This design was run with a modified .lib file in place of the original IHP SG13G2 PDK's. Gate delays, capacitances and power were changed (see the excerpt below), so these are not the results of the original IHP SG13G2. The PDK's .lef, .gds and wire RC files are unchanged.

==> config.mk <==
export PLATFORM = ihp-sg13g2
export DESIGN_NAME = alu_mc
export DESIGN_NICKNAME = d
export VERILOG_FILES = /design/src/rtl/alu_mc_pkg.sv /design/src/rtl/alu_mul_seq.sv /design/src/rtl/alu_mc.sv
export SDC_FILE = /design/constraint.sdc
export NUM_CORES = 1
export LEC_CHECK = 0
export BUFFER_PORTS_ARGS = -buffer_cell sg13g2_buf_2
export CORE_UTILIZATION = 27
export CTS_CLUSTER_SIZE = 7
export DETAILED_ROUTE_END_ITERATION = 10
export LIB_FILES = /design/modified/sg13g2_stdcell_typ_1p20V_25C.lib
export SLEW_MARGIN = 20
export SYNTH_ARGS = -nofsm -noshare
export SYNTH_HDL_FRONTEND = slang
export SYNTH_SLANG_ARGS = --single-unit
==> constraint.sdc <==
create_clock -name clk -period 1.9 [get_ports clk]
set_input_delay 0.475 -clock clk [delete_from_list [all_inputs] [get_ports clk]]
set_output_delay 0.475 -clock clk [all_outputs]
set_load 0.05 [all_outputs]
==> src/rtl/alu_mc_pkg.sv <==
// alu_mc_pkg: op codes, FSM states and flag bundle
// shared by the multi-cycle ALU and its multiplier.
package alu_mc_pkg;

    typedef enum logic [3:0] {
        OP_ADD  = 4'b0000,
        OP_SUB  = 4'b0001,
        OP_NOT  = 4'b0010,
        OP_AND  = 4'b0011,
        OP_OR   = 4'b0100,
        OP_XOR  = 4'b0101,
        OP_LESS = 4'b0110,
        OP_EQ   = 4'b0111,
        OP_MUL  = 4'b1000
    } op_e;

    typedef enum logic [1:0] {
        ST_IDLE = 2'd0,
        ST_BUSY = 2'd1,
        ST_DONE = 2'd2
    } state_e;

    typedef struct packed {
        logic zero;
        logic over;
        logic cout;
        logic less;
    } flags_t;

endpackage

==> src/rtl/alu_mul_seq.sv <==
// alu_mul_seq: iterative unsigned shift-add multiplier.
// One partial product per cycle; done marks the last one.
module alu_mul_seq #(
    parameter int WIDTH = 8
) (
    input  logic               clk,
    input  logic               rst_n,
    input  logic               start,
    input  logic [WIDTH-1:0]   a,
    input  logic [WIDTH-1:0]   b,
    output logic               done,
    output logic [2*WIDTH-1:0] prod
);

    localparam int CW = $clog2(WIDTH);

    logic               active;
    logic [CW-1:0]      cnt;
    logic [2*WIDTH-1:0] mcand;
    logic [2*WIDTH-1:0] acc;
    logic [2*WIDTH-1:0] acc_nx;
    logic [WIDTH-1:0]   mplier;

    assign acc_nx = acc + (mplier[0] ? mcand : '0);
    assign done   = active && (cnt == CW'(WIDTH - 1));
    assign prod   = acc_nx;

    // load operands on start, then one shift-add step per cycle
    always_ff @(posedge clk or negedge rst_n) begin
        if (!rst_n) begin
            active <= 1'b0;
            cnt    <= '0;
            mcand  <= '0;
            acc    <= '0;
            mplier <= '0;
        end else if (start) begin
            active <= 1'b1;
            cnt    <= '0;
            mcand  <= {{WIDTH{1'b0}}, a};
            acc    <= '0;
            mplier <= b;
        end else if (active) begin
            acc    <= acc_nx;
            mcand  <= mcand << 1;
            mplier <= mplier >> 1;
            cnt    <= cnt + 1'b1;
            if (done) active <= 1'b0;
        end
    end

endmodule

==> src/rtl/alu_mc.sv <==
// alu_mc: valid/ready ALU, 1-cycle ops, WIDTH-cycle MUL.
// MUL exists only when ALU_MC_MUL_EN is defined.
module alu_mc
    import alu_mc_pkg::*;
#(
    parameter int WIDTH = 8
) (
    input  logic             clk,
    input  logic             rst_n,
    input  logic             in_valid,
    output logic             in_ready,
    input  logic [WIDTH-1:0] a,
    input  logic [WIDTH-1:0] b,
    input  logic [3:0]       op,
    output logic             out_valid,
    input  logic             out_ready,
    output logic [WIDTH-1:0] result,
    output logic             zero_f,
    output logic             over_f,
    output logic             cout_f,
    output logic             less,
    output logic             busy
);

    state_e             state;
    state_e             state_nx;
    op_e                opc;
    logic               accept;
    logic               is_mul;
    logic               mul_done;
    logic [2*WIDTH-1:0] mul_prod;
    logic [WIDTH-1:0]   res_q;
    logic [WIDTH-1:0]   res_c;
    flags_t             flg_q;
    flags_t             flg_c;
    flags_t             mul_flg;
    logic               legal;
    logic               sub;
    logic [WIDTH-1:0]   xb;
    logic [WIDTH:0]     sum;
    logic               ovf;
    logic               lt;

    assign opc = op_e'(op);

`ifdef ALU_MC_MUL_EN
    assign is_mul = (opc == OP_MUL);
    assign busy   = (state == ST_BUSY);

    alu_mul_seq #(.WIDTH(WIDTH)) u_mul (
        .clk   (clk),
        .rst_n (rst_n),
        .start (accept && is_mul),
        .a     (a),
        .b     (b),
        .done  (mul_done),
        .prod  (mul_prod)
    );
`else
    assign is_mul   = 1'b0;
    assign busy     = 1'b0;
    assign mul_done = 1'b0;
    assign mul_prod = '0;
`endif

    assign in_ready  = (state == ST_IDLE)
                     || (state == ST_DONE && out_ready);
    assign accept    = in_valid && in_ready;
    assign out_valid = (state == ST_DONE);

    assign result = res_q;
    assign zero_f = flg_q.zero;
    assign over_f = flg_q.over;
    assign cout_f = flg_q.cout;
    assign less   = flg_q.less;

    // shared adder: SUB and LESS use a + ~b + 1
    assign sub = (opc == OP_SUB) || (opc == OP_LESS);
    assign xb  = b ^ {WIDTH{sub}};
    assign sum = {1'b0, a} + {1'b0, xb}
               + {{WIDTH{1'b0}}, sub};
    assign ovf = (a[WIDTH-1] == xb[WIDTH-1])
              && (a[WIDTH-1] != sum[WIDTH-1]);
    assign lt  = sum[WIDTH-1] ^ ovf;

    // single-cycle result and flags for the current op
    always_comb begin
        res_c = '0;
        flg_c = '0;
        legal = 1'b1;
        case (opc)
            OP_ADD, OP_SUB: begin
                res_c      = sum[WIDTH-1:0];
                flg_c.cout = sum[WIDTH];
                flg_c.over = ovf;
            end
            OP_NOT:  res_c = ~a;
            OP_AND:  res_c = a & b;
            OP_OR:   res_c = a | b;
            OP_XOR:  res_c = a ^ b;
            OP_LESS: begin
                res_c      = {{(WIDTH-1){1'b0}}, lt};
                flg_c.less = lt;
            end
            OP_EQ:   res_c = {{(WIDTH-1){1'b0}}, a == b};
            default: legal = 1'b0;
        endcase
        flg_c.zero = legal && (res_c == '0);
    end

    // flags for a finished product
    always_comb begin
        mul_flg      = '0;
        mul_flg.zero = (mul_prod[WIDTH-1:0] == '0);
        mul_flg.over = |mul_prod[2*WIDTH-1:WIDTH];
        mul_flg.cout = |mul_prod[2*WIDTH-1:WIDTH];
    end

    // state register
    always_ff @(posedge clk or negedge rst_n) begin
        if (!rst_n) state <= ST_IDLE;
        else        state <= state_nx;
    end

    // next state
    always_comb begin
        state_nx = state;
        unique case (state)
            ST_IDLE: begin
                if (accept)
                    state_nx = is_mul ? ST_BUSY : ST_DONE;
            end
            ST_BUSY: begin
                if (mul_done) state_nx = ST_DONE;
            end
            ST_DONE: begin
                if (accept)
                    state_nx = is_mul ? ST_BUSY : ST_DONE;
                else if (out_ready)
                    state_nx = ST_IDLE;
            end
            default: state_nx = ST_IDLE;
        endcase
    end

    // result/flag registers, held until the next load
    always_ff @(posedge clk or negedge rst_n) begin
        if (!rst_n) begin
            res_q <= '0;
            flg_q <= '0;
        end else if (accept && !is_mul) begin
            res_q <= res_c;
            flg_q <= flg_c;
        end else if (mul_done) begin
            res_q <= mul_prod[WIDTH-1:0];
            flg_q <= mul_flg;
        end
    end

endmodule

==> ihp-sg13g2_excerpts/config.mk <==
# Some lines of ihp-sg13g2/config.mk
# A value set with ?= is a default, which the design's own settings replace.
export DONT_USE_CELLS += \
sg13g2_lgcp_1 \
sg13g2_sighold \
sg13g2_slgcp_1 \
sg13g2_dfrbp_2
export IO_PLACER_V ?= Metal2
export IO_PLACER_H ?= Metal3
export CORE_MARGIN ?= 17.5
export PLACE_DENSITY ?= 0.65
export MIN_ROUTING_LAYER    ?= Metal2
export MAX_ROUTING_LAYER    ?= Metal5
==> ihp-sg13g2_excerpts/tech.lef <==
# Some lines of ihp-sg13g2/lef/sg13g2_tech.lef
LAYER Metal1
  TYPE ROUTING ;
  DIRECTION HORIZONTAL ;
  PITCH 0.42 ;
  WIDTH 0.16 ;
END Metal1
LAYER Metal2
  TYPE ROUTING ;
  DIRECTION VERTICAL ;
  PITCH 0.48 ;
  WIDTH 0.20 ;
END Metal2
LAYER Metal3
  TYPE ROUTING ;
  DIRECTION HORIZONTAL ;
  PITCH 0.42 ;
  WIDTH 0.20 ;
END Metal3
LAYER Metal4
  TYPE ROUTING ;
  DIRECTION VERTICAL ;
  PITCH 0.48 ;
  WIDTH 0.20 ;
END Metal4
LAYER Metal5
  TYPE ROUTING ;
  DIRECTION HORIZONTAL ;
  PITCH 0.42 ;
  WIDTH 0.20 ;
END Metal5
# Some lines of ihp-sg13g2/lef/sg13g2_stdcell.lef
SITE CoreSite
  CLASS CORE ;
  SIZE 0.48 BY 3.78 ;
END CoreSite
==> ihp-sg13g2_excerpts/setRC.tcl <==
# Some lines of ihp-sg13g2/setRC.tcl
# kohm/um and pF/um, for estimates until the routed wires are extracted.
set_layer_rc -layer Metal2 -resistance 2.53519E-03 -capacitance 1.69121E-04
set_layer_rc -layer Metal3 -resistance 1.54329E-03 -capacitance 1.82832E-04
set_layer_rc -layer Metal4 -resistance 6.31424E-04 -capacitance 1.66454E-04
set_layer_rc -layer Metal5 -resistance 6.84051E-04 -capacitance 8.57431E-05
set_wire_rc -signal -resistance 2.07259E-03 -capacitance 1.73072E-04
set_wire_rc -clock -resistance 2.48603E-03 -capacitance 1.44812E-04
==> ihp-sg13g2_excerpts/modified/cells.lib <==
/* Modified .lib (not the original IHP SG13G2 values) */
/* An excerpt, not the whole library; the values are the modified ones that the flow read. It holds,
   for a selection of cell families, the type with the most total area after synthesis of the first
   run. Some cells of the worst setup path after layout of the first run are included. Delay tables
   are given for some arcs of that path, cut to the rows and columns near its slews and loads. Where
   several tables fit an arc's edges, the slowest sets its delay; tables that set no delay on this
   path are left out. Further tables are examples, with their first few index points only. Other
   cells, attributes and tables are omitted. */
/* /design/modified/sg13g2_stdcell_typ_1p20V_25C.lib (modified) */
library (sg13g2_stdcell_typ_1p20V_25C) {
  delay_model : table_lookup;
  capacitive_load_unit (1,pf);
  leakage_power_unit : "1pW";
  time_unit : "1ns";
  voltage_unit : "1V";
  input_threshold_pct_fall : 50;
  input_threshold_pct_rise : 50;
  nom_voltage : 1.2;
  output_threshold_pct_fall : 50;
  output_threshold_pct_rise : 50;
  slew_lower_threshold_pct_fall : 20;
  slew_lower_threshold_pct_rise : 20;
  slew_upper_threshold_pct_fall : 80;
  slew_upper_threshold_pct_rise : 80;
  power_lut_template (POWER_7x7ds1) {
    variable_1 : input_transition_time;
    variable_2 : total_output_net_capacitance;
  }
  lu_table_template (TIMING_DELAY_7x7ds1) {
    variable_1 : input_net_transition;
    variable_2 : total_output_net_capacitance;
  }
  power_lut_template (passive_POWER_7x1ds1) {
    variable_1 : input_transition_time;
  }
  cell (sg13g2_a21oi_1) {
    area : 9.072;
    cell_leakage_power : 235.823;
    pin (Y) {
      direction : "output";
      function : "!((A1*A2)+B1)";
      max_capacitance : 0.3;
    }
    pin (A1) {
      direction : "input";
      capacitance : 0.00265225;
      rise_capacitance : 0.00262761;
      fall_capacitance : 0.00267689;
    }
    pin (A2) {
      direction : "input";
      capacitance : 0.00268355;
      rise_capacitance : 0.00272432;
      fall_capacitance : 0.00264278;
    }
    pin (B1) {
      direction : "input";
      capacitance : 0.0025329;
      rise_capacitance : 0.00259494;
      fall_capacitance : 0.00247086;
    }
  }
  cell (sg13g2_a221oi_1) {
    area : 14.5152;
    pin (Y) {
      direction : "output";
      function : "!((A1*A2)+(B1*B2)+C1)";
      max_capacitance : 0.3;
      timing () {
        related_pin : "B1";
        timing_sense : negative_unate;
        timing_type : combinational;
        when : "(A1 * !A2 * B2 * !C1)";
        cell_rise (TIMING_DELAY_7x7ds1) {
          index_1 ("0.0186, 0.0966, 0.174");
          index_2 ("0.001, 0.0234, 0.039");
          values ( \
            "0.0906638, 0.28142, 0.412098", \
            "0.116, 0.309652, 0.440897", \
            "0.134507, 0.334321, 0.465895" \
          );
        }
      }
    }
    pin (A1) {
      direction : "input";
      capacitance : 0.00261056;
      rise_capacitance : 0.0025883;
      fall_capacitance : 0.00263283;
    }
    pin (A2) {
      direction : "input";
      capacitance : 0.00264217;
      rise_capacitance : 0.00268467;
      fall_capacitance : 0.00259969;
    }
    pin (B1) {
      direction : "input";
      capacitance : 0.00257359;
      rise_capacitance : 0.00256626;
      fall_capacitance : 0.00258091;
    }
    pin (B2) {
      direction : "input";
      capacitance : 0.00265812;
      rise_capacitance : 0.00271502;
      fall_capacitance : 0.00260123;
    }
    pin (C1) {
      direction : "input";
      capacitance : 0.00251319;
      rise_capacitance : 0.00258137;
      fall_capacitance : 0.00244502;
    }
  }
  cell (sg13g2_and2_1) {
    area : 9.072;
    cell_leakage_power : 172.013;
    pin (X) {
      direction : "output";
      function : "(A*B)";
      max_capacitance : 0.3;
      timing () {
        related_pin : "A";
        timing_sense : positive_unate;
        timing_type : combinational;
        cell_rise (TIMING_DELAY_7x7ds1) {
          index_1 ("0.0186, 0.0966");
          index_2 ("0.001, 0.0234, 0.039");
          values ( \
            "0.0643086, 0.13103, 0.173421", \
            "0.0955326, 0.163198, 0.205516" \
          );
        }
      }
    }
    pin (A) {
      direction : "input";
      capacitance : 0.00185607;
      rise_capacitance : 0.00185739;
      fall_capacitance : 0.00185474;
    }
    pin (B) {
      direction : "input";
      capacitance : 0.00185137;
      rise_capacitance : 0.00189033;
      fall_capacitance : 0.0018124;
    }
  }
  cell (sg13g2_buf_16) {
    area : 45.36;
    cell_leakage_power : 1454.66;
    pin (X) {
      direction : "output";
      function : "A";
      max_capacitance : 4.8;
    }
    pin (A) {
      direction : "input";
      capacitance : 0.0163679;
      rise_capacitance : 0.0166424;
      fall_capacitance : 0.0160934;
    }
  }
  cell (sg13g2_buf_8) {
    area : 23.5872;
    pin (X) {
      direction : "output";
      function : "A";
      max_capacitance : 2.4;
      timing () {
        related_pin : "A";
        timing_sense : positive_unate;
        timing_type : combinational;
        cell_rise (TIMING_DELAY_7x7ds1) {
          index_1 ("0.0186, 0.0966, 0.174");
          index_2 ("0.001, 0.1872");
          values ( \
            "0.0497247, 0.114553", \
            "0.0833739, 0.149249", \
            "0.105266, 0.172888" \
          );
        }
      }
    }
    pin (A) {
      direction : "input";
      capacitance : 0.00822315;
      rise_capacitance : 0.0083605;
      fall_capacitance : 0.00808581;
    }
  }
  cell (sg13g2_dfrbpq_1) {
    area : 48.9888;
    cell_leakage_power : 627.935;
    pin (Q) {
      direction : "output";
      function : "IQ";
      max_capacitance : 0.3;
      timing () {
        related_pin : "CLK";
        timing_sense : non_unate;
        timing_type : rising_edge;
        cell_rise (TIMING_DELAY_7x7ds1) {
          index_1 ("0.0186, 0.0966, 0.174");
          index_2 ("0.001, 0.0234");
          values ( \
            "0.132865, 0.188323", \
            "0.164801, 0.220747", \
            "0.186619, 0.242462" \
          );
        }
      }
    }
    pin (CLK) {
      direction : "input";
      capacitance : 0.00204956;
      rise_capacitance : 0.00219732;
      fall_capacitance : 0.00187718;
      internal_power () {
        rise_power (passive_POWER_7x1ds1) {
          index_1 ("0.0186, 0.0966, 0.174");
          values ( \
            "0.00872697, 0.0084218, 0.00844265" \
          );
        }
      }
    }
    pin (D) {
      direction : "input";
      capacitance : 0.00105052;
      rise_capacitance : 0.00104305;
      fall_capacitance : 0.00105799;
    }
    pin (RESET_B) {
      direction : "input";
      capacitance : 0.00376413;
      rise_capacitance : 0.00377148;
      fall_capacitance : 0.003758;
    }
    ff (IQ,IQN) {
      clear : "RESET_B'";
      clocked_on : "CLK";
      next_state : "D";
    }
  }
  cell (sg13g2_inv_1) {
    area : 5.4432;
    cell_leakage_power : 86.3144;
    pin (Y) {
      direction : "output";
      function : "!(A)";
      max_capacitance : 0.3;
      timing () {
        related_pin : "A";
        timing_sense : negative_unate;
        timing_type : combinational;
        cell_rise (TIMING_DELAY_7x7ds1) {
          index_1 ("0.0186, 0.0966, 0.174");
          index_2 ("0.001, 0.0234");
          values ( \
            "0.0248833, 0.102725", \
            "0.0481984, 0.154129", \
            "0.0598458, 0.194846" \
          );
        }
      }
    }
    pin (A) {
      direction : "input";
      capacitance : 0.0030395;
      rise_capacitance : 0.00309435;
      fall_capacitance : 0.00298465;
    }
  }
  cell (sg13g2_mux2_1) {
    area : 18.144;
    cell_leakage_power : 384.289;
    pin (X) {
      direction : "output";
      function : "(!S*A0)+(S*A1)";
      max_capacitance : 0.3;
      timing () {
        related_pin : "A0";
        timing_sense : positive_unate;
        timing_type : combinational;
        cell_rise (TIMING_DELAY_7x7ds1) {
          index_1 ("0.0186, 0.0966, 0.174");
          index_2 ("0.001, 0.0234, 0.039");
          values ( \
            "0.0660981, 0.125182, 0.16232", \
            "0.0958103, 0.155173, 0.192392", \
            "0.116029, 0.176139, 0.213477" \
          );
        }
      }
    }
    pin (A0) {
      direction : "input";
      capacitance : 0.00211322;
      rise_capacitance : 0.00214549;
      fall_capacitance : 0.00208094;
    }
    pin (A1) {
      direction : "input";
      capacitance : 0.0021923;
      rise_capacitance : 0.00222444;
      fall_capacitance : 0.00216016;
    }
    pin (S) {
      direction : "input";
      capacitance : 0.00383824;
      rise_capacitance : 0.00387341;
      fall_capacitance : 0.00380306;
    }
  }
  cell (sg13g2_nand2_1) {
    area : 7.2576;
    cell_leakage_power : 90.1826;
    pin (Y) {
      direction : "output";
      function : "!(A*B)";
      max_capacitance : 0.3;
    }
    pin (A) {
      direction : "input";
      capacitance : 0.0026262;
      rise_capacitance : 0.00266415;
      fall_capacitance : 0.00258824;
    }
    pin (B) {
      direction : "input";
      capacitance : 0.00271009;
      rise_capacitance : 0.00281739;
      fall_capacitance : 0.00260278;
    }
  }
  cell (sg13g2_nand2b_1) {
    area : 9.072;
    pin (Y) {
      direction : "output";
      function : "!(!A_N*B)";
      max_capacitance : 0.3;
      timing () {
        related_pin : "B";
        timing_sense : negative_unate;
        timing_type : combinational;
        cell_fall (TIMING_DELAY_7x7ds1) {
          index_1 ("0.174, 0.3294, 0.6408");
          index_2 ("0.001, 0.0234");
          values ( \
            "0.061095, 0.161053", \
            "0.0761461, 0.202314", \
            "0.0962888, 0.266699" \
          );
        }
      }
    }
    pin (A_N) {
      direction : "input";
      capacitance : 0.00204038;
      rise_capacitance : 0.00206761;
      fall_capacitance : 0.00201316;
    }
    pin (B) {
      direction : "input";
      capacitance : 0.00275309;
      rise_capacitance : 0.00286078;
      fall_capacitance : 0.00264541;
    }
  }
  cell (sg13g2_nor2_1) {
    area : 7.2576;
    cell_leakage_power : 115.264;
    pin (Y) {
      direction : "output";
      function : "!(A+B)";
      max_capacitance : 0.3;
    }
    pin (A) {
      direction : "input";
      capacitance : 0.00243254;
      rise_capacitance : 0.00240974;
      fall_capacitance : 0.00245534;
    }
    pin (B) {
      direction : "input";
      capacitance : 0.00233525;
      rise_capacitance : 0.00239422;
      fall_capacitance : 0.00227627;
    }
  }
  cell (sg13g2_nor2b_2) {
    area : 12.7008;
    pin (Y) {
      direction : "output";
      function : "!(A+!B_N)";
      max_capacitance : 0.6;
      timing () {
        related_pin : "B_N";
        timing_sense : positive_unate;
        timing_type : combinational;
        cell_fall (TIMING_DELAY_7x7ds1) {
          index_1 ("0.0186, 0.0966");
          index_2 ("0.001, 0.0468");
          values ( \
            "0.0651461, 0.120693", \
            "0.0993612, 0.155884" \
          );
        }
      }
    }
    pin (A) {
      direction : "input";
      capacitance : 0.00453732;
      rise_capacitance : 0.00466238;
      fall_capacitance : 0.00441226;
    }
    pin (B_N) {
      direction : "input";
      capacitance : 0.00214438;
      rise_capacitance : 0.00218002;
      fall_capacitance : 0.00210874;
    }
  }
  cell (sg13g2_o21ai_1) {
    area : 9.072;
    cell_leakage_power : 181.095;
    pin (Y) {
      direction : "output";
      function : "!((A1+A2)*B1)";
      max_capacitance : 0.3;
      timing () {
        related_pin : "A2";
        timing_sense : negative_unate;
        timing_type : combinational;
        cell_rise (TIMING_DELAY_7x7ds1) {
          index_1 ("0.0186, 0.0966, 0.174");
          index_2 ("0.001, 0.0234");
          values ( \
            "0.0812925, 0.300746", \
            "0.122177, 0.350269", \
            "0.150873, 0.398645" \
          );
        }
      }
      internal_power () {
        related_pin : "B1";
        rise_power (POWER_7x7ds1) {
          index_1 ("0.0186, 0.0966");
          index_2 ("0.001, 0.0234");
          values ( \
            "0.00186423, 0.00242956", \
            "0.00169541, 0.00216974" \
          );
        }
      }
    }
    pin (A1) {
      direction : "input";
      capacitance : 0.00269724;
      rise_capacitance : 0.00277134;
      fall_capacitance : 0.00262314;
    }
    pin (A2) {
      direction : "input";
      capacitance : 0.00267248;
      rise_capacitance : 0.00282203;
      fall_capacitance : 0.00252293;
    }
    pin (B1) {
      direction : "input";
      capacitance : 0.0025677;
      rise_capacitance : 0.0026397;
      fall_capacitance : 0.00249571;
    }
  }
  cell (sg13g2_or4_1) {
    area : 14.5152;
    cell_leakage_power : 132.797;
    pin (X) {
      direction : "output";
      function : "(A+B+C+D)";
      max_capacitance : 0.3;
      timing () {
        related_pin : "A";
        timing_sense : positive_unate;
        timing_type : combinational;
        cell_fall (TIMING_DELAY_7x7ds1) {
          index_1 ("0.0966, 0.174");
          index_2 ("0.001, 0.0234, 0.039");
          values ( \
            "0.297514, 0.419238, 0.477733", \
            "0.323959, 0.446559, 0.504561" \
          );
        }
      }
    }
    pin (A) {
      direction : "input";
      capacitance : 0.00222555;
      rise_capacitance : 0.00223688;
      fall_capacitance : 0.00221422;
    }
    pin (B) {
      direction : "input";
      capacitance : 0.00214755;
      rise_capacitance : 0.00217774;
      fall_capacitance : 0.00211737;
    }
    pin (C) {
      direction : "input";
      capacitance : 0.00211938;
      rise_capacitance : 0.00216322;
      fall_capacitance : 0.00207554;
    }
    pin (D) {
      direction : "input";
      capacitance : 0.00204877;
      rise_capacitance : 0.00213845;
      fall_capacitance : 0.00195909;
    }
  }
  cell (sg13g2_tielo) {
    area : 7.2576;
    cell_leakage_power : 80.9872;
    pin (L_LO) {
      direction : "output";
      function : "0";
    }
  }
  cell (sg13g2_xnor2_1) {
    area : 14.5152;
    cell_leakage_power : 317.47;
    pin (Y) {
      direction : "output";
      function : "!(A^B)";
      max_capacitance : 0.3;
      timing () {
        related_pin : "A";
        timing_sense : non_unate;
        timing_type : combinational;
        cell_rise (TIMING_DELAY_7x7ds1) {
          index_1 ("0.0186, 0.0966, 0.174");
          index_2 ("0.001, 0.0234, 0.039");
          values ( \
            "0.0728908, 0.249796, 0.370305", \
            "0.109797, 0.292901, 0.413898", \
            "0.132723, 0.330132, 0.452174" \
          );
        }
      }
      internal_power () {
        related_pin : "B";
        rise_power (POWER_7x7ds1) {
          index_1 ("0.0186, 0.0966");
          index_2 ("0.001, 0.0234, 0.039");
          values ( \
            "0.00668191, 0.00665414, 0.00650255", \
            "0.00639867, 0.0065311, 0.00649892" \
          );
        }
      }
    }
    pin (A) {
      direction : "input";
      capacitance : 0.0053407;
      rise_capacitance : 0.00537223;
      fall_capacitance : 0.00530917;
    }
    pin (B) {
      direction : "input";
      capacitance : 0.00483389;
      rise_capacitance : 0.00485413;
      fall_capacitance : 0.00481366;
    }
  }
}
Results with the modified .lib:
**Yosys cells after proc, flatten, opt, wreduce, memory -nomap -nowiden**

Cells that the tools add are included.

- Flip-flop bits (word level): 14
- Bits of input ports: 24
- Output and inout bits: 15

- Add/sub/neg operators: 2
- Equal/unequal tests: 14
- Muxes and demuxes: 10
- Bitwise logic cells: 7
- Reductions and logical operators: 12

Operators with widths:

| kind | count |
|---|---|
| 8-bit one-hot mux with 7 select lines | 1 |
| 4-bit by 3-bit == test with 1-bit output (second input constant) | 4 |
| 8-bit XOR | 2 |
| 8-bit by 8-bit adder with 9-bit output | 1 |
| 9-bit by 1-bit adder with 9-bit output | 1 |
| 8-bit bitwise AND | 1 |
| 4-bit by 2-bit == test with 1-bit output (second input constant) | 2 |
| 8-bit == test | 1 |
| 8-bit zero test | 1 |
| 2-bit 2-to-1 mux | 4 |
| 8-bit 2-to-1 mux | 1 |
| 8-bit NOT | 1 |
| 8-bit OR | 1 |
| 8-bit OR reduction | 1 |
| 2-bit one-hot mux with 3 select lines | 1 |
| 4-bit by 1-bit == test with 1-bit output (second input constant) | 1 |
| 1-bit logical AND | 4 |
| 4-bit zero test | 1 |
| 4-bit 2-to-1 mux | 1 |
| 3-bit by 1-bit != test with 1-bit output (second input constant) | 1 |
| 3-bit AND reduction | 1 |
| 2-bit by 1-bit == test with 1-bit output (second input constant) | 1 |
| 2-bit == test (second input constant) | 1 |
| 2-bit zero test | 1 |
| other kinds (8) | 10 |

**Depth between registers and ports, before layout**

Gate-level depths: netlist of the first run.

- Word-level depth: 12
- Depth in mapped cells: 14
- Gate-level depth less buffers: 9

**Worst setup path before layout of the first run**

OpenSTA, ideal clock, no wires.

- Path type: input port to flip-flop
- From: input op[3]
- To: register flg_q (netlist bit zero_f)
- Library setup time: 0.113 ns
- Arrival: 1.858 ns
- Required time: 1.787 ns
- Path slack: -0.071 ns
- Stages: 12
- Buffers on the path: 3
- Path through: buf_8 -> nor2_2 -> a22oi_1 -> buf_4 -> xor2_1 -> or4_1 -> a21o_1 -> buf_2 -> nand3_1 -> a21oi_1 -> or4_1 -> o21ai_1

- Word-level cells in the longest chain between the ends: 12

RTL lines:

| element | RTL line | RTL |
|---|---|---|
| start: declaration | alu_mc.sv:14 | `input logic [3:0] op,` |
| 4-bit by 1-bit == test with 1-bit output / 4-bit by 3-bit == test with 1-bit output (equally long branches) | alu_mc.sv:78, alu_mc.sv:91 |  |
| 1-bit logical OR | alu_mc.sv:78 | `assign sub = (opc == OP_SUB) \|\| (opc == OP_LESS);` |
| 8-bit XOR | alu_mc.sv:79 | `assign xb = b ^ {WIDTH{sub}};` |
| 8-bit by 8-bit adder with 9-bit output | alu_mc.sv:80 | `assign sum = {1'b0, a} + {1'b0, xb}` |
| 9-bit by 1-bit adder with 9-bit output | alu_mc.sv:81 | `+ {{WIDTH{1'b0}}, sub};` |
| 1-bit != test | alu_mc.sv:83 | `&& (a[WIDTH-1] != sum[WIDTH-1]);` |
| 1-bit logical AND | alu_mc.sv:83 |  |
| 1-bit XOR | alu_mc.sv:84 | `assign lt = sum[WIDTH-1] ^ ovf;` |
| 8-bit one-hot mux with 7 select lines | alu_mc.sv:91 | `case (opc)` |
| 8-bit zero test | alu_mc.sv:108 | `flg_c.zero = legal && (res_c == '0);` |
| 1-bit logical AND * | alu_mc.sv:108 |  |
| 4-bit 2-to-1 mux * | alu_mc.sv:151 | `end else if (accept && !is_mul) begin` |
| end signal: assignment | alu_mc.sv:153 | `flg_q <= flg_c;` |
| end signal: assignment | alu_mc.sv:156 | `flg_q <= mul_flg;` |
| end: declaration | alu_mc.sv:34 | `flags_t flg_q;` |

Mark *: on every way between the ends. The rest lies on a longest branch, timed or not. The select of a mux whose other input is x is not followed.
A chain may end at the register's enable or synchronous reset.

**Worst setup path in the final report of the first run**

- From: input op[1]
- To: register flg_q (netlist bit zero_f)

Same word-level chain as after synthesis.

**The excerpt's cells in the synthesized netlist of the first run**

Cells by type:

| library cell | count | area of all instances (um2) |
|---|---|---|
| dfrbpq_1 | 13 | 636.9 |
| o21ai_1 | 33 | 299.4 |
| xnor2_1 | 15 | 217.7 |
| mux2_1 | 10 | 181.4 |
| nand2_1 | 23 | 166.9 |
| a21oi_1 | 18 | 163.3 |
| nor2_1 | 14 | 101.6 |
| buf_16 | 2 | 90.7 |
| inv_1 | 14 | 76.2 |
| a221oi_1 | 5 | 72.6 |
| and2_1 | 8 | 72.6 |
| nand2b_1 | 8 | 72.6 |
| or4_1 | 4 | 58.1 |
| buf_8 | 1 | 23.6 |
| nor2b_2 | 1 | 12.7 |
| tielo | 1 | 7.3 |
| other types (17) | 88 | 950.3 |
| total | 258 | 3,203.7 |

**Cell delays on the worst setup path of the routed design of the first run**

Extracted parasitics: loads include the wires, and delays are computed at the effective capacitance, not at the whole load.

- Path type: input port to flip-flop
- Arrival at the input port: 0.4750 ns

Arcs:

| library cell | timing arc | transitions | wire delay to the input (ns) | input slew (ns) | fanout | output load (pF) | arc delay (ns) |
|---|---|---|---|---|---|---|---|
| buf_16 | A to X | fall to fall | 0.0004 | 0.0008 | 3 | 0.0112 | 0.0502 |
| nor2b_2 | B_N to Y | fall to fall | 0.0001 | 0.0156 | 2 | 0.0079 | 0.0722 |
| a22oi_1 | B1 to Y | fall to rise | 0.0001 | 0.0274 | 2 | 0.0136 | 0.1282 |
| buf_8 | A to X | rise to rise | 0.0001 | 0.1395 | 7 | 0.0462 | 0.1114 |
| buf_8 | A to X | rise to rise | 0.0008 | 0.0355 | 8 | 0.0438 | 0.0717 |
| xnor2_1 | A to Y | rise to rise | 0.0003 | 0.0306 | 2 | 0.0095 | 0.1463 |
| nand2b_1 | B to Y | rise to fall | 0.0001 | 0.1795 | 1 | 0.0052 | 0.0806 |
| a21o_1 | B1 to X | fall to fall | 0.0000 | 0.0487 | 2 | 0.0085 | 0.1180 |
| a221oi_1 | B1 to Y | fall to rise | 0.0001 | 0.0401 | 1 | 0.0047 | 0.1294 |
| o21ai_1 | A1 to Y | rise to fall | 0.0000 | 0.1204 | 2 | 0.0091 | 0.1629 |
| or4_1 | A to X | fall to fall | 0.0001 | 0.1094 | 1 | 0.0071 | 0.3350 |
| o21ai_1 | A2 to Y | fall to rise | 0.0001 | 0.0751 | 1 | 0.0017 | 0.1178 |

- Arrival: 2.0010 ns
- Required time: 1.9417 ns
- Path slack: -0.0593 ns

Results with the modified .lib:
==> results.ini, run 1 <==
[run_status]
status=complete, but fails checks
violations=negative setup slack

[floorplanning]
die_x_um=143.9
die_h_um=143.9
initial_core_util_pct=27.91
core_um2=11480
n_tap_cell=0
dieArea_um2=20720
ioPinCount=39
num_rows=28

[synth]
synth_top_flop_cell=dfrbpq_1
synth_area_um2=3204
seq_area_frac_synth_pct=19.88
avgSynthCellArea_um2=12.42
synth-seq-cells=13
synth_top_area_share_pct=19.88
synth_top_cell_by_area=dfrbpq_1
yosysMostFrequentCell=o21ai_1
synth_fp_nets=282
yosysUniqueCellTypes=33
synth-warning-count=1
synth_top_cells_by_count=o21ai_1 (33), nand2_1 (23), a21oi_1 (18), nand3_1 (18), xnor2_1 (15)
synthTopCellsByArea=dfrbpq_1 (20%), o21ai_1 (9.3%), xnor2_1 (6.8%)
syn_inst=258

[critical_path]
slowest_stage=or4_1
path_cells=buf_16, nor2b_2, a22oi_1, buf_8, buf_8, xnor2_1, nand2b_1, a21o_1, a221oi_1, o21ai_1, or4_1, o21ai_1
startpoint_type=input pin
crit_type=input pin to flop
slowest_delay_ns=0.34
required_ns=1.94
worstPathArrival_ns=2.00
worstPathMaxFanout=8
endpoint_kind=flop
r2r_slack_ns=0.69

[sta]
drv_slew=0
tightest_slew_ns=0.2511
hold_viol=0
min_period_over_period_pct=103.1
rsz0062_at_grt=yes
relSlewSlack_pct=89.98
finalClockSkew_ns=0.003420
drv_fanout=0
setup_violations=2
min_period_ns=1.959
fin_ws_ns=-0.05931
fmax_ghz=0.5104

[drt]
vias_per_cell=5.829
route.final.wire_length_mm=8.156
ant_nets=0
drc=0
wire_per_inst_um=21.41
dr.pass1.iters=4
drt_iter0_drc=120
num_vias=2221

[grt]
gr-total-overflow=0
grt_pass1_wl_mm=12.51
metal3_usage_pct=8.737
antenna_found_initial=0
track_usage_pct=5.131
grt_util_metal2_pct=12.15
grt_pass1_vias=2180
grt.busiest_layer=Metal2
grtUsagemetal4_pct=0
grt_max_degree=9

[power_and_ir_drop]
p_comb_share_pct=47.0
power_mw=0.8287
peakVddDrop_mv=1.705
switching_share_pct=35.34
p_leak_nw=645.0
p_switching_mw=0.2928
power_frac_clock_pct=12.5
powerDensity_nw_per_um2=193.6
internal_power_mw=0.5352
p_seq_share_pct=40.5

[finish]
final_nets=406
final_area_um2=4280
syn2layout_area_growth_pct=33.58
drive_gt1_share_pct=16.01
n_antenna_cell=0
final_util_pct=37.28

[placed_design]
io_buffer_count=37
dpl.hpwl_mm=6.373
place_congestion=0.4926
post-place-ws_ns=-0.2130
postPlaceCellArea_um2=3886

[clock_tree]
root_buffer=buf_4
clk_path_buf_depth=2
path_clk_slew_ns=0.04
clk_latency_ns=0.15
cts_tree=built
numCtsBuffers=3
cts_hold_buf=0
clock-sinks=13
htree_num_levels=1

[flow_run]
maxCapViolations=0

[hold_path]
hold_path_class=flop to flop

==> cells by family (layout without fill, tap and decap cells) <==
| kind of cell | count (synthesis) | in the layout | synth area share, % |
|---|---|---|---|
| simple gates | 105 | 105 | 30.41 |
| flops | 13 | 13 | 19.88 |
| buf+inv | 29 | 152 | 9.005 |
| xor+xnor | 25 | 25 | 11.33 |
| mux | 10 | 10 | 5.663 |
| other cells | 1 | 1 | 0.2265 |
| compound gates | 75 | 75 | 23.49 |
==> state kept, by name (all words and copies together), names as in the netlist <==
name	flops
cout_f	1
over_f	1
zero_f	1
result	8
less	1
state	1
==> stage by stage <==
| stage | instances | hold WS (ns) | setup TNS (ns) |
|---|---|---|---|
| finish | 381 | 0.2561 | -0.06593 |
| global route | 381 | 0.2663 | -0.5652 |
| CTS | 379 | 0.2564 | -0.001128 |
| detailed placement | 352 | 0.2465 | -1.069 |
| global placement | 352 | 0.2461 | -0.8519 |
| floorplan | 258 | 0.3551 | -0.04425 |
==> placed cells by master (no fill, tap or decap), types with 2 or more instances in the layout <==
master     n
buf_1     88
buf_2     40
o21ai_1   33
nand2_1   23
nand3_1   18
xnor2_1   15
inv_1     14
nor2_1    14
a22oi_1   13
a21oi_1   13
dfrbpq_1  13
mux2_1    10
xor2_1    10
nand2b_1   8
and2_1     8
nor2b_1    7
a21o_1     5
a21oi_2    5
a221oi_1   5
nor3_1     4
nand3b_1   4
or4_1      4
and4_1     4
buf_4      4
buf_8      4
nor2b_2    2
nor4_1     2
nand4_1    2
nor4_2     2
buf_16     2
==> power groups by stage <==
| stage | sequential (mW) | combinational, mW | clock (mW) |
|---|---|---|---|
| finish | 0.336 | 0.389 | 0.104 |
| global route | 0.339 | 0.429 | 0.118 |
| CTS | 0.336 | 0.367 | 0.105 |
| detailed placement | 0.339 | 0.348 | 0 |
| global placement | 0.339 | 0.343 | 0 |
| floorplan | 0.394 | 0.173 | 0 |
==> path summary, 6_finish.rpt <==
path,start,end,cells after the start
worst max register to register,state[1]$_DFFE_PN0P_,zero_f$_DFFE_PN0P_,7
worst max-delay path,op[1],zero_f$_DFFE_PN0P_,12
worst min register to register,over_f$_DFFE_PN0P_,over_f$_DFFE_PN0P_,2
min in group asynchronous,rst_n,state[1]$_DFFE_PN0P_,1
worst min-delay path,over_f$_DFFE_PN0P_,over_f$_DFFE_PN0P_,2
max in group asynchronous,rst_n,result[3]$_DFFE_PN0P_,2
==> metal layers <==
layer / up-vias / routed length, um
Metal5: - / 0
Metal4: 0 / 252
Metal3: 45 / 3779
Metal2: 1005 / 4125
Metal1: 1171 / -
==> worst max-delay path, delay by kind of cell <==
kind	cells	cell delay [ns]
buffers and inverters	3	0.23
AOI/OAI and AO/OA	5	0.66
and+or+nand+nor	3	0.49
xor gates and xnor gates	1	0.15
==> cell type report <==
cell class | instances | area (um2)
multi-input cells | 215 | 2315
clock buffers | 4 | 50.80
inverters | 14 | 76.20
tie cells | 1 | 7.258
fillers | 797 | 7201
flip-flops and latches | 13 | 636.9
repair buffers | 134 | 1194
==> what timing repair did <==
item	CTS	global route
gates cloned	0	0
endpoints found under the hold margin	0	0
setup buffers	23	9
gates resized for setup	5	15
endpoints found under the setup margin	3	8
pin swaps	13	15
Power figures use the tool's default switching activity.
==> run 2, diff against run 1 <==
--- a/config.mk
+++ b/config.mk
@@ -10,6 +10,7 @@
 export CTS_CLUSTER_SIZE = 7
 export DETAILED_ROUTE_END_ITERATION = 10
 export LIB_FILES = /design/modified/sg13g2_stdcell_typ_1p20V_25C.lib
+export REMOVE_ABC_BUFFERS = 1
 export SLEW_MARGIN = 20
 export SYNTH_ARGS = -nofsm -noshare
 export SYNTH_HDL_FRONTEND = slang
Results with the modified .lib:
==> results.ini, run 2 (synthesis gave the netlist of run 1 again) <==
[sta]
setup_violations=1  ; was 2
min_period_over_period_pct=102.2  ; was 103.1%
relSlewSlack_pct=89.98  ; about the same
drv_slew=0  ; unchanged
hold_viol=0  ; unchanged
tightest_slew_ns=0.2512  ; was 0.2511 ns
fmax_ghz=0.5151  ; was 0.5104 GHz
finalClockSkew_ns=0.001956  ; was 0.003420 ns
drv_fanout=0  ; unchanged
rsz0062_at_grt=yes  ; unchanged
fin_ws_ns=-0.04120  ; was -0.05931 ns
setup_tns_ns=-0.04120  ; was -0.06593 ns
min_period_ns=1.941  ; was 1.959 ns

[critical_path]
slowest_stage=or4_1  ; unchanged
r2r-start=state[1]$_DFFE_PN0P_  ; unchanged
slowest_delay_ns=0.31  ; was 0.34 ns
worstPathMaxFanout=5  ; was 8
r2r_slack_ns=0.66  ; was 0.69 ns
startpoint_type=input pin  ; unchanged
crit_type=input pin to flop  ; unchanged
required_ns=1.94  ; about the same
worstPathArrival_ns=1.98  ; was 2.00 ns
endpoint_kind=flop  ; unchanged
rr_endpoint=zero_f$_DFFE_PN0P_  ; unchanged
path_cells=buf_16, nor2b_2, a22oi_1, buf_2, buf_1, or4_1, a21oi_2, or4_1, and4_1, nand4_1, or4_1, o21ai_1  ; was buf_16, nor2b_2, a22oi_1, buf_8, buf_8, xnor2_1, nand2b_1, a21o_1, a221oi_1, o21ai_1, or4_1, o21ai_1
cp_common_cell=or4_1
reg2reg_depth=7  ; unchanged

[clock_tree]
clock-sinks=13  ; unchanged
cts_tree=built  ; unchanged
htree_num_levels=1  ; unchanged
clk_path_buf_depth=2  ; unchanged
root_buffer=buf_4  ; unchanged
path_clk_slew_ns=0.04  ; about the same
clk_latency_ns=0.15  ; about the same
cts_hold_buf=0  ; unchanged
numCtsBuffers=3  ; unchanged

[floorplanning]
n_tap_cell=0  ; unchanged
die_x_um=143.9  ; unchanged
core_um2=11480  ; unchanged
num_rows=28  ; unchanged
initial_core_util_pct=27.91  ; unchanged
die_h_um=143.9  ; unchanged
dieArea_um2=20720  ; unchanged
ioPinCount=39  ; unchanged

[run_status]
violations=negative setup slack  ; unchanged
status=complete, but fails checks  ; unchanged

[flow_run]
maxCapViolations=0  ; unchanged

[finish]
drive_gt1_share_pct=17.41  ; was 16.01%
n_antenna_cell=0  ; unchanged
final_nets=404  ; was 406
final_cell_mix=buf_1 (83), buf_2 (43), o21ai_1 (33), nand2_1 (23), nand3_1 (18)  ; was buf_1 (88), buf_2 (40), o21ai_1 (33), nand2_1 (23), nand3_1 (18)
final_util_pct=37.23  ; was 37.28%
largest_reg_flops=8  ; unchanged
syn2layout_area_growth_pct=33.41  ; was 33.58%
instances_no_fill=379  ; was 381
layout_commonest_cell=buf_1  ; unchanged

[grt]
grt_max_degree=9  ; unchanged
gr-total-overflow=0  ; unchanged
antenna_found_initial=0  ; unchanged
grt_pass1_wl_mm=12.09  ; was 12.51 mm
track_usage_pct=4.903  ; was 5.131%
grt_pass1_vias=2130  ; was 2,180

[placed_design]
io_buffer_count=37  ; unchanged
post-place-ws_ns=-0.1730  ; was -0.2130 ns
place_congestion=0.5005  ; was 0.4926
place_inst=351  ; was 352
dpl.hpwl_mm=6.303  ; was 6.373 mm

[drt]
ant_nets=0  ; unchanged
num_vias=2197  ; was 2,221
dr.pass1.iters=4  ; unchanged
drc=0  ; unchanged
route.final.wire_length_mm=7.749  ; was 8.156 mm
wire_per_inst_um=20.45  ; was 21.41 um
vias_per_cell=5.797  ; was 5.829
drt_iter0_drc=121  ; was 120

[hold_path]
hold_path_class=flop to flop  ; unchanged
hold-path-cell-count=2  ; unchanged
holdPathEnd=result[0]$_DFFE_PN0P_  ; was over_f$_DFFE_PN0P_
holdCritStartpoint=result[0]$_DFFE_PN0P_  ; was over_f$_DFFE_PN0P_

[power_and_ir_drop]
powerDensity_nw_per_um2=190.5  ; was 193.6 nW/um2
peakVddDrop_mv=3.585  ; was 1.705 mV
p_leak_nw=642.2  ; was 645.0 nW

==> run 2: worst max-delay path by stage <==
stage               start                  to  slack, ns  depth (start not counted)
floorplan           op[1]  zero_f$_DFFE_PN0P_      -0.71                          9
global placement    op[1]  zero_f$_DFFE_PN0P_      -0.16                         12
detailed placement  op[1]  zero_f$_DFFE_PN0P_      -0.17                         12
CTS                 op[2]  zero_f$_DFFE_PN0P_     -0.004                         12
global route        op[3]  zero_f$_DFFE_PN0P_      -0.12                         16
finish              op[2]  zero_f$_DFFE_PN0P_      -0.04                         12
==> run 2: routing by layer <==
| metal | GRT usage, % | wire, um |
|---|---|---|
| Metal2 | 11.94 | 3945 |
| Metal3 | 8.090 | 3526 |
| Metal4 | 0 | 277 |
| Metal5 | 0 | 0 |
==> run 2: power breakdown <==
part	switching [mW]	internal (mW)
registers	0.00979	0.326
logic	0.226	0.154
clock network	0.0457	0.0523
total	0.281	0.532
==> run 2: worst max-delay path: cells and delay by family <==
family	cells	cell delay, ns
AO/OA/AOI/OAI	3	0.26
buffers and inverters	3	0.19
AND/OR/NAND/NOR	6	1.04
==> run 2: layout make-up <==
class	count	area, um2
Fill cell	794	7207
Timing Repair Buffer	132	1185
Sequential cell	13	636.9
Clock buffer	4	50.80
Multi-Input combinational cell	215	2319
Inverter	14	76.20
Tie cell	1	7.258
==> run 2: stage by stage <==
| step | power [mW] | cell area, um2 | hold slack (ns) |
|---|---|---|---|
| 6_report | 0.8143 | 4275 | 0.2532 |
| 4_1_cts | 0.8028 | 4102 | 0.2565 |
| 3_5_place_dp | 0.6860 | 3868 | 0.2468 |
| 2_1_floorplan | 0.5446 | 2992 | 0.3555 |
| 5_1_grt | 0.8698 | 4275 | 0.2700 |
| 3_3_place_gp | 0.6814 | 3868 | 0.2445 |
==> run 2: timing repair <==
action | 4_1_cts | 5_1_grt
pin swaps | 14 | 11
gates resized for setup | 13 | 12
setup endpoints to repair | 3 | 8
setup buffers | 11 | 13
==> run 3, diff against run 2 <==
--- a/config.mk
+++ b/config.mk
@@ -5,6 +5,7 @@
 export SDC_FILE = /design/constraint.sdc
 export NUM_CORES = 1
 export LEC_CHECK = 0
+export ABC_AREA = 1
 export BUFFER_PORTS_ARGS = -buffer_cell sg13g2_buf_2
 export CORE_UTILIZATION = 27
 export CTS_CLUSTER_SIZE = 7
Results with the modified .lib:
==> results.ini, run 3 <==
[sta]
holdWs_ns=0.2556  ; was 0.2532 ns
finalClockSkew_ns=0.001673  ; was 0.001956 ns
hold_viol=0  ; unchanged
rsz0062_at_grt=no  ; was yes
drv_slew=0  ; unchanged
min_period_ns=1.678  ; was 1.941 ns
setup_violations=0  ; was 1
relSlewSlack_pct=91.91  ; was 89.98%
fin_ws_ns=0.2216  ; was -0.04120 ns
tightest_slew_ns=0.2029  ; was 0.2512 ns
min_period_over_period_pct=88.34  ; was 102.2%
setup_tns_ns=0  ; was -0.04120 ns
fmax_ghz=0.5958  ; was 0.5151 GHz
drv_fanout=0  ; unchanged

[drt]
ant_nets=0  ; unchanged
route.final.wire_length_mm=5.337  ; was 7.749 mm
wire_per_inst_um=20.45  ; about the same
vias_per_cell=5.410  ; was 5.797
dr.pass1.iters=4  ; unchanged
drc=0  ; unchanged
num_vias=1412  ; was 2,197
drt_iter0_drc=45  ; was 121

[finish]
syn2layout_area_growth_pct=18.33  ; was 33.41%
final_area_um2=2823  ; was 4275 um2
final_util_pct=33.25  ; was 37.23%
layout_commonest_cell=nor2_1  ; was buf_1
n_antenna_cell=0  ; unchanged
instances_no_fill=261  ; was 379
drive_gt1_share_pct=23.37  ; was 17.41%
final_nets=286  ; was 404
final_cell_mix=nor2_1 (38), buf_2 (37), nand2_1 (34), inv_1 (28), nand2_2 (14)  ; was buf_1 (83), buf_2 (43), o21ai_1 (33), nand2_1 (23), nand3_1 (18)
fillCellCount=611  ; was 794
largest_reg_flops=8  ; unchanged

[clock_tree]
cts_resized=0  ; was 13
numCtsBuffers=3  ; unchanged
path_clk_slew_ns=0.04  ; about the same
clk_latency_ns=0.15  ; about the same
cts_setup_buffers=0  ; was 11
root_buffer=buf_4  ; unchanged
clk_path_buf_depth=2  ; unchanged
htree_num_levels=1  ; unchanged
cts_hold_buf=0  ; unchanged
cts_tree=built  ; unchanged
clock-sinks=13  ; unchanged

[synth]
yosysMostFrequentCell=nor2_1  ; was o21ai_1
synth_top_area_share_pct=26.69  ; was 19.88%
synth_top_cells_by_count=nor2_1 (38), nand2_1 (34), inv_1 (28), nand2_2 (14), dfrbpq_1 (13)  ; was o21ai_1 (33), nand2_1 (23), a21oi_1 (18), nand3_1 (18), xnor2_1 (15)
avgSynthCellArea_um2=11.20  ; was 12.42 um2
yosysUniqueCellTypes=25  ; was 33
synth-warning-count=1  ; unchanged
synth_top_flop_cell=dfrbpq_1  ; unchanged
syn_inst=213  ; was 258
seq_area_frac_synth_pct=26.69  ; was 19.88%
synth-seq-cells=13  ; unchanged
synth_top_cell_by_area=dfrbpq_1  ; unchanged
synthTopCellsByArea=dfrbpq_1 (27%), nor2_1 (12%), nand2_1 (10%)  ; was dfrbpq_1 (20%), o21ai_1 (9.3%), xnor2_1 (6.8%)
synth_area_um2=2386  ; was 3204 um2

[critical_path]
r2r_slack_ns=0.83  ; was 0.66 ns
cp_common_cell=nand2_2  ; was or4_1
path_cells=buf_2, nor2_2, nand3_1, nand2_2, xnor2_1, xnor2_1, nand2_1, nand2_2, nand2_2, nand2_2, nand2_2, nand2_2, nand2_2, nand3_1, nand2_2, nand2_2, nand2_2, nor2_2, nand2_2, nand2_2  ; was buf_16, nor2b_2, a22oi_1, buf_2, buf_1, or4_1, a21oi_2, or4_1, and4_1, nand4_1, or4_1, o21ai_1
startpoint_type=input pin  ; unchanged
slowest_delay_ns=0.17  ; was 0.31 ns
cp-startpoint=op[3]  ; was op[2]
endpoint_kind=flop  ; unchanged
r2r-start=state[1]$_DFFE_PN0P_  ; unchanged
reg2reg_depth=13  ; was 7
crit_type=input pin to flop  ; unchanged
slowest_stage=xnor2_1  ; was or4_1
worstPathMaxFanout=7  ; was 5
required_ns=1.95  ; was 1.94 ns
worstPathArrival_ns=1.73  ; was 1.98 ns

[hold_path]
hold-path-cell-count=2  ; unchanged
holdCritStartpoint=zero_f$_DFFE_PN0P_  ; was result[0]$_DFFE_PN0P_
hold_path_class=flop to flop  ; unchanged

[grt]
grt.busiest_layer=Metal2  ; unchanged
grt_max_degree=9  ; unchanged
grt_pass1_wl_mm=8.524  ; was 12.09 mm
grt_util_metal2_pct=10.83  ; was 11.94%
antenna_found_initial=0  ; unchanged
grt_pass1_vias=1469  ; was 2,130
grtUsagemetal4_pct=0  ; unchanged
gr-total-overflow=0  ; unchanged
track_usage_pct=4.504  ; was 4.903%
metal3_usage_pct=7.547  ; was 8.090%

[floorplanning]
initial_core_util_pct=28.10  ; was 27.91%
n_tap_cell=0  ; unchanged
num_rows=24  ; was 28
die_h_um=129.0  ; was 143.9 um
dieArea_um2=16640  ; was 20,720 um2
ioPinCount=39  ; unchanged
die_x_um=129.0  ; was 143.9 um
core_um2=8491  ; was 11,480 um2

[placed_design]
place_inst=257  ; was 351
dpl.hpwl_mm=4.568  ; was 6.303 mm
postPlaceCellArea_um2=2772  ; was 3868 um2
post-place-ws_ns=0.09416  ; was -0.1730 ns
place_congestion=0.4882  ; was 0.5005
io_buffer_count=37  ; unchanged

[power_and_ir_drop]
peakVddDrop_mv=2.933  ; was 3.585 mV
p_leak_nw=497.9  ; was 642.2 nW
powerDensity_nw_per_um2=242.4  ; was 190.5 nW/um2
power_mw=0.6843  ; was 0.8143 mW

[flow_run]
maxCapViolations=0  ; unchanged

[run_status]
status=completed  ; was complete, but fails checks

==> run 3: cell types whose count changed in the layout (fill, tap and decap cells not counted), moves of 6 or more <==
cell	before	now
inv_1	14	28
nor3_1	3	9
buf_1	83	10
nand3_1	18	10
nand2_2	0	14
buf_2	43	37
xnor2_1	15	8
and2_1	8	2
xor2_1	10	0
a21oi_1	15	8
a22oi_1	13	1
nor2_1	14	38
o21ai_1	33	6
nand2_1	23	34
==> run 3: where the power goes <==
group / switching (mW) / internal [mW]
Sequential: 0.00983 / 0.327
Combinational: 0.167 / 0.0786
Clock: 0.0488 / 0.0524
==> run 3: cell type report <==
type,count,area [um2],area share [%]
Multi-Input combinational cell,168,1568,55.53
Sequential cell,13,636.9,22.56
Timing Repair Buffer,46,401.0,14.20
Inverter,29,159.7,5.656
Clock buffer,4,50.80,1.799
Tie cell,1,7.258,0.2571
==> run 3: layer usage <==
metal   share of wire, %  wire length, um
Metal2                53             2817
Metal5                 0                0
Metal4               1.7               93
Metal3                45             2427
==> run 3: cell families after synthesis <==
logic type	count (synthesis)	synth area share, %
and+or+nand+nor	132	46.69
buffers and inverters	31	7.300
AOI/OAI and AO/OA	24	11.10
DFF	13	26.69
xor gates and xnor gates	8	4.867
muxes	4	3.042
other	1	0.3042
==> run 3: final timing paths <==
path / to
setup / recovery: zero_f$_DFFE_PN0P_
hold / removal: zero_f$_DFFE_PN0P_
setup reg to reg: zero_f$_DFFE_PN0P_
hold reg to reg: zero_f$_DFFE_PN0P_
max in group asynchronous: result[7]$_DFFE_PN0P_
min in group asynchronous: cout_f$_DFFE_PN0P_
==> run 3: critical path: cells and delay by family <==
family,cells,cell delay [ns]
buf+inv,1,0.07
xor+xnor,2,0.32
simple gates,17,0.86
